## config.mk

```make
export PLATFORM = ihp-sg13g2
export DESIGN_NAME = f_mult_ctrl
export DESIGN_NICKNAME = d
export VERILOG_FILES = /design/src/rtl/fpu_pkg.sv /design/src/rtl/f_pipe_tracker.sv /design/src/rtl/f_mult_ctrl.sv
export SDC_FILE = /design/constraint.sdc
export NUM_CORES = 1
export LEC_CHECK = 0
export BUFFER_PORTS_ARGS = -buffer_cell sg13g2_buf_2
export CORE_MARGIN = 20
export CORE_UTILIZATION = 45
export CTS_BUF_LIST = sg13g2_buf_8 sg13g2_buf_16
export DETAILED_ROUTE_END_ITERATION = 6
export GPL_TIMING_DRIVEN = 1
export PLACE_DENSITY = 0.7
export SYNTH_ARGS = -nofsm -noshare
export SYNTH_HDL_FRONTEND = slang
export SYNTH_SLANG_ARGS = --single-unit
```

## constraint.sdc

```tcl
create_clock -name clk -period 2.9 [get_ports clk]
set_clock_uncertainty 0.15 [all_clocks]
set_input_delay 0.145 -clock clk [delete_from_list [all_inputs] [get_ports clk]]
set_output_delay 0.145 -clock clk [all_outputs]
set_load 0.01 [all_outputs]
```

## src/rtl/fpu_pkg.sv

```systemverilog
// Shared FPU definitions: exception flag layout, rounding-mode encodings
// and the rounding-mode legality check used by the FPU issue controllers.
package fpu_pkg;

    // Exception flags, MSB to LSB: {NV, DZ, OF, UF, NX}
    typedef logic [4:0] fflags_t;

    localparam int unsigned FF_NV = 4;
    localparam int unsigned FF_DZ = 3;
    localparam int unsigned FF_OF = 2;
    localparam int unsigned FF_UF = 1;
    localparam int unsigned FF_NX = 0;

    typedef enum logic [2:0] {
        RNE = 3'b000,
        RTZ = 3'b001,
        RDN = 3'b010,
        RUP = 3'b011,
        RMM = 3'b100,
        DYN = 3'b111
    } rm_e;

    // True for a rounding mode the datapath can execute. DYN is not
    // legal here because it must already have been replaced by frm.
    function automatic logic rm_is_legal(input logic [2:0] rm);
        return (rm == RNE) || (rm == RTZ) || (rm == RDN) ||
               (rm == RUP) || (rm == RMM);
    endfunction

endpackage

```

## src/rtl/f_pipe_tracker.sv

```systemverilog
// Occupancy/payload tracker for a hold-type FP datapath pipeline.
// Each stage carries a valid bit and an opaque payload. All stages shift
// together unless held; flush clears every valid bit on the next edge.
// Bubbles shift like ops, so ordering is strictly in-order.
module f_pipe_tracker #(
    parameter int STAGES = 3,
    parameter int DATA_W = 6
) (
    input  logic              clk,
    input  logic              reset,
    input  logic              hold,
    input  logic              flush,
    input  logic              in_valid,
    input  logic [DATA_W-1:0] in_data,
    output logic              out_valid,
    output logic [DATA_W-1:0] out_data,
    output logic              any_valid
);

    logic [STAGES-1:0] valid_q, valid_d;
    logic [DATA_W-1:0] data_q [STAGES];
    logic [DATA_W-1:0] data_d [STAGES];

    // Next-state: flush wins over hold; otherwise shift one stage or hold.
    always_comb begin
        valid_d = valid_q;
        data_d  = data_q;
        if (flush) begin
            valid_d = '0;
        end else if (!hold) begin
            valid_d[0] = in_valid;
            data_d[0]  = in_data;
            for (int i = 1; i < STAGES; i++) begin
                valid_d[i] = valid_q[i-1];
                data_d[i]  = data_q[i-1];
            end
        end
    end

    // Stage registers; payload is reset too so the output tag is deterministic.
    always_ff @(posedge clk) begin
        if (reset) begin
            valid_q <= '0;
            for (int i = 0; i < STAGES; i++) begin
                data_q[i] <= '0;
            end
        end else begin
            valid_q <= valid_d;
            for (int i = 0; i < STAGES; i++) begin
                data_q[i] <= data_d[i];
            end
        end
    end

    assign out_valid = valid_q[STAGES-1];
    assign out_data  = data_q[STAGES-1];
    assign any_valid = |valid_q;

endmodule

```

## src/rtl/f_mult_ctrl.sv

```systemverilog
// Issue/sequencing controller for the FP multiplier datapath.
// Accepts ops over valid/ready, resolves the rounding mode at issue,
// tracks per-stage occupancy and destination tags, presents results
// with backpressure and accumulates sticky exception flags.
module f_mult_ctrl
    import fpu_pkg::*;
#(
    parameter int STAGES = 3,
    parameter int TAG_W  = 5
) (
    input  logic              clk,
    input  logic              reset,
    input  logic              in_valid,
    output logic              in_ready,
    input  logic [2:0]        in_rm,
    input  logic [TAG_W-1:0]  in_rd,
    input  logic [2:0]        frm,
    input  logic              flush,
    output logic [STAGES-1:0] stage_en,
    output logic [2:0]        mul_rm,
    input  logic [4:0]        mul_flags,
    output logic              out_valid,
    input  logic              out_ready,
    output logic [TAG_W-1:0]  out_rd,
    output logic              out_illegal,
    input  logic              fflags_clr,
    output logic [4:0]        fflags_acc,
    output logic              busy
);

    localparam int ENTRY_W = TAG_W + 1;

    logic               stall;
    logic               accept;
    logic               out_hs;
    logic               issue_illegal;
    logic [ENTRY_W-1:0] entry_in;
    logic [ENTRY_W-1:0] entry_out;
    fflags_t            fflags_q, fflags_d;

    // Handshake and rounding-mode resolution at issue.
    always_comb begin
        stall         = out_valid & ~out_ready;
        in_ready      = ~stall & ~flush;
        accept        = in_valid & in_ready;
        out_hs        = out_valid & out_ready;
        mul_rm        = (in_rm == DYN) ? frm : in_rm;
        issue_illegal = ~rm_is_legal(mul_rm);
        entry_in      = {issue_illegal, in_rd};
    end

    // Datapath registers move exactly when the tracker does.
    assign stage_en = {STAGES{~stall}};

    f_pipe_tracker #(
        .STAGES (STAGES),
        .DATA_W (ENTRY_W)
    ) u_tracker (
        .clk       (clk),
        .reset     (reset),
        .hold      (stall),
        .flush     (flush),
        .in_valid  (accept),
        .in_data   (entry_in),
        .out_valid (out_valid),
        .out_data  (entry_out),
        .any_valid (busy)
    );

    assign out_rd      = entry_out[TAG_W-1:0];
    assign out_illegal = entry_out[TAG_W];

    // Sticky flags: clear applies before OR-ing in this cycle's result flags.
    always_comb begin
        fflags_d = fflags_q;
        if (fflags_clr) begin
            fflags_d = '0;
        end
        if (out_hs && !out_illegal) begin
            fflags_d = fflags_d | mul_flags;
        end
    end

    // Flag accumulator register.
    always_ff @(posedge clk) begin
        if (reset) begin
            fflags_q <= '0;
        end else begin
            fflags_q <= fflags_d;
        end
    end

    assign fflags_acc = fflags_q;

endmodule

```

Word level (Yosys, flattened, before mapping)
Cells that the tools add are included.
W data, S select, Z words.
{"block": "totals", "register_bits": 26, "latchBits": 0, "ramBits": 0, "rom_bits": 0, "inputBits": 22, "output_inout_bits": 20, "word_cells": 32, "memories": 0}
{"block": "op_classes", "addsub": 0, "multipliers": 0, "n_div": 0, "magnitude_cmp": 0, "eq_ne": 5, "n_shift": 0, "mux": 3, "n_bitwise": 9, "n_reduce_logical": 10}
{"cell": "$mux W5", "count": 2}
{"cell": "$eq A3 B2 Y1 const B", "count": 2}
{"cell": "$eq A3 B3 Y1 const B", "count": 2}
{"cell": "$or A5 B5 Y5", "count": 1}
{"cell": "$and A1 B1 Y1", "count": 4}
{"cell": "$logic_or A1 B1 Y1", "count": 4}
{"cell": "$not A1 Y1", "count": 4}
{"cell": "$eq A3 B1 Y1 const B", "count": 1}
{"cell": "$logic_not A3 Y1", "count": 1}
{"cell": "$mux W3", "count": 1}
{"cell": "$reduce_or A3 Y1", "count": 1}
{"cell": "$reduce_and A2 Y1", "count": 1}
{"cell": "$reduce_or A2 Y1", "count": 1}
{"cell": "$logic_and A1 B1 Y1", "count": 1}
{"cell": "$logic_not A1 Y1", "count": 1}

Logic depth before layout (Yosys ltp)
{"block": "logic_depth", "word_depth": 8, "depth_mapped": 7, "mapped_depth_nobuf": 5}

Hierarchy
A second synthesis with hierarchy kept.
{"block": "hier_totals", "hier_cells": 127, "area_unflattened_um2": 2385.9}
{"module": "f_pipe_tracker", "instances": 1, "cells_each": 87, "area_each_um2": 1868.8, "seq_area_each_um2": 1028.8}
{"module": "f_mult_ctrl", "instances": 1, "cells_each": 40, "area_each_um2": 517.1, "seq_area_each_um2": 244.9}

Worst setup path before layout
No wires, ideal clock.
{"block": "synth_path", "path_type": "reg2reg", "from": "register u_tracker.valid_q[2]", "to": "register u_tracker.data_q, in the netlist u_tracker.out_data[0]", "setup_time_ps": 129, "t_arrival_ps": 750, "required_ps": 2621, "setup_slack_ps": 1871, "stages_incl_launch_ff": 8, "n_path_buf": 2, "period_less_slack_ps": 1029, "cell_sequence": "dfrbpq_1 nor2b_2 or2_1 buf_8 inv_8 buf_16 nand2_2 a21oi_2"}
{"block": "synth_between", "elab_chain_cells": 3}
{"item": "start, declared", "line_no": "f_pipe_tracker.sv:20", "rtl": "logic [STAGES-1:0] valid_q, valid_d;"}
{"item": "start signal, assigned", "line_no": "f_pipe_tracker.sv:48", "rtl": "valid_q <= valid_d;"}
{"item": "$and A1 B1 Y1", "line_no": "f_mult_ctrl.sv:43", "rtl": "stall = out_valid & ~out_ready;"}
{"item": "$not A1 Y1 (no source line)"}
{"item": "$reduce_and A2 Y1 (no source line)"}
{"item": "end signal, assigned by index", "line_no": "f_pipe_tracker.sv:50", "rtl": "data_q[i] <= data_d[i];"}
{"item": "end, declared", "line_no": "f_pipe_tracker.sv:21", "rtl": "logic [DATA_W-1:0] data_q [STAGES];"}
No other way between the ends.
A chain may end at the register's enable or synchronous reset.

Worst setup path after layout
{"block": "layout_path", "from": "register u_tracker.valid_q[2]", "to": "register u_tracker.data_q[7] (netlist bit)"}
Same word-level chain as after synthesis.

==> metrics.cfg <==
[logic_synthesis]
syn_area_um2=2350
ys_types=20
ys_seq_area_share_pct=54.2
netlist_instances=126
syn_avg_cell_area_um2=18.6
synth_warnings=1
synth-seq-cells=26

[placed_design]
dp_hpwl_mm=3.28
pre_cts_ws_ns=1.41
gp_congestion=0.586
port_buffers=41

[setup_path]
crit_fanout=8
cp.arrival_ns=1.37
path_class=reg -> reg
critPathCaptureType=flip-flop
r2r-end=u_tracker.data_q[7]$_SDFFE_PP0P_
r2r_cells=6
reg2reg_from=u_tracker.valid_q[2]$_SDFFE_PP0N_
required_ns=2.76
rrSetupSlack_ns=1.39
worstSetupStartpointType=flip-flop

[detailed_routing]
drtIter0Drc=32
via_per_inst=4.75
wl_per_cell_um=20.0
vias=916
final_antenna_net_count=0
drcViolationCount=0
first_pass_iters=4
drt_wl_total_mm=3.86

[clocking]
htree_num_levels=2
cts_tree=done
cts_setup_buffers=0
clk_path_buf_depth=2
cts_buffers=5
clkSlewWorstSetupHoldPaths_ns=0.03
cts_root_buf=buf_8
clock_latency_ns=0.14
postCtsHoldBufs=0
cts_resized=0
clock-sinks=26

[timing]
slew_headroom_pct=89.8
finalSetupViolCount=0
max_freq_mhz=664
tns_ns=0
min_period_ns=1.51
hold_viol=0
worstMarginPinSlew_ns=0.255
setup_slack_ns=1.39
drv_slew=0
min_period_over_period_pct=51.9
rsz0062_at_grt=false
drv_fanout=0
worst_hold_slack_ns=0.0206

[job]
maxCapViolations=0

[floorplanning]
die_area_um2=12600
ioPinCount=42
tapCellCount=0
start_util_pct=48.0
num_rows=18
die_x_um=112
core_area_um2=4900
fp.dieH_um=112

[global_routing]
grt_pass1_vias=992
grt_antenna_before_repair=0
overflow=0
track_usage_pct=4.59
grt_max_degree=9
grt_pass1_wl_mm=6.07

[min_path]
hold_path_depth=3
hold_class=in -> reg
min-delay-start=in_rd[2]
min_delay_worst_endpoint=u_tracker.data_q[14]$_SDFFE_PP0P_

[cells_and_area]
insertedDiodeCount=0
nNetsFinal=215
final_common_cell=buf_2
layout-drive-gt1-share_pct=41.5
layout_common_cells=buf_2, dfrbpq_1, tiehi, nand2_2, nand2_1
area_delta_synth_final_pct=23.2
fin_util_pct=59.1

[power_and_ir_drop]
ir_drop_v=0.00245
p_leak_nw=141
p_per_area_nw_per_um2=261

[run_status]
outcome=finished, final reports clean

==> power by group <==
part / internal (W) / switching, W
clock: 0.000129 / 0.0000824
combinational: 0.0000197 / 0.0000253
sequential: 0.000496 / 0.00000336
total: 0.000645 / 0.000111
==> per-stage QoR <==
| stage | area, µm² | total power (W) | cells |
|---|---|---|---|
| final | 2900 | 0.000756 | 193 |
| after global routing | 2900 | 0.000782 | 193 |
| after CTS | 2900 | 0.000765 | 193 |
| after detailed placement | 2770 | 0.000549 | 186 |
| after global placement | 2770 | 0.000547 | 186 |
| after floorplan | 2530 | 0.000536 | 151 |
==> cell usage after synthesis (all sizes together) <==
library cell,n,area (µm²)
dfrbpq,26,1270
a22oi,6,65.1
nand2,36,330
tiehi,1,7.26
mux2,2,39.9
nor2b,2,21.8
or2,1,9.07
inv,3,29.0
a21oi,18,218
nand3b,4,50.8
nor2,8,58.1
buf,13,187
or3,1,14.5
and2,5,45.4
==> per-layer routing <==
metal	wire length, µm	global-route usage [%]	part of all wire [%]
Metal5	0	0	0
Metal4	18	0	0.47
Metal3	1790	7.44	46
Metal2	2060	11.4	53
==> worst max-delay path: stages, from the launching register on <==
cell and delay [ns]:
dfrbpq_1 0.20, nor2b_2 0.17, or2_1 0.23, buf_1 0.18
buf_1 0.26, nand2_2 0.11, a21oi_2 0.08
==> state kept, by name (all words and copies together), names as in the netlist <==
signal and cells:
fflags_acc 5, u_tracker.out_data 6, u_tracker.data_q 12, u_tracker.valid_q 3
==> how the worst max path moves through the flow <==
stage / startpoint / end / slack, ns / depth (start not counted)
floorplan: u_tracker.valid_q[2]$_SDFFE_PP0N_ / u_tracker.out_data[0]$_SDFFE_PP0P_ / 1.87 / 7
finish: u_tracker.valid_q[2]$_SDFFE_PP0N_ / u_tracker.data_q[7]$_SDFFE_PP0P_ / 1.39 / 6
global placement: u_tracker.valid_q[2]$_SDFFE_PP0N_ / u_tracker.data_q[10]$_SDFFE_PP0P_ / 1.47 / 6
global route: u_tracker.valid_q[2]$_SDFFE_PP0N_ / u_tracker.out_data[1]$_SDFFE_PP0P_ / 1.28 / 6
CTS: u_tracker.valid_q[2]$_SDFFE_PP0N_ / u_tracker.out_data[1]$_SDFFE_PP0P_ / 1.39 / 6
detailed placement: u_tracker.valid_q[2]$_SDFFE_PP0N_ / u_tracker.out_data[1]$_SDFFE_PP0P_ / 1.41 / 6
==> area by class of cell <==
| cell class | instances | area, µm² |
|---|---|---|
| tie cells | 26 | 189 |
| fillers | 265 | 2000 |
| multi-input cells | 83 | 853 |
| inverters | 3 | 29.0 |
| clock buffers | 5 | 118 |
| clock inverters | 2 | 10.9 |
| flip-flops and latches | 26 | 1270 |
| repair buffers | 48 | 423 |
==> cells by family after synthesis <==
kind of cell           after synthesis  share of synthesized area, %
AO/OA/AOI/OAI                       24                          12.0
multiplexers                         2                          1.70
other                                1                         0.309
flip-flops                          26                          54.2
AND/OR/NAND/NOR                     57                          22.6
buffers and inverters               16                          9.19
Note: power is estimated with default switching activity, not from simulation.
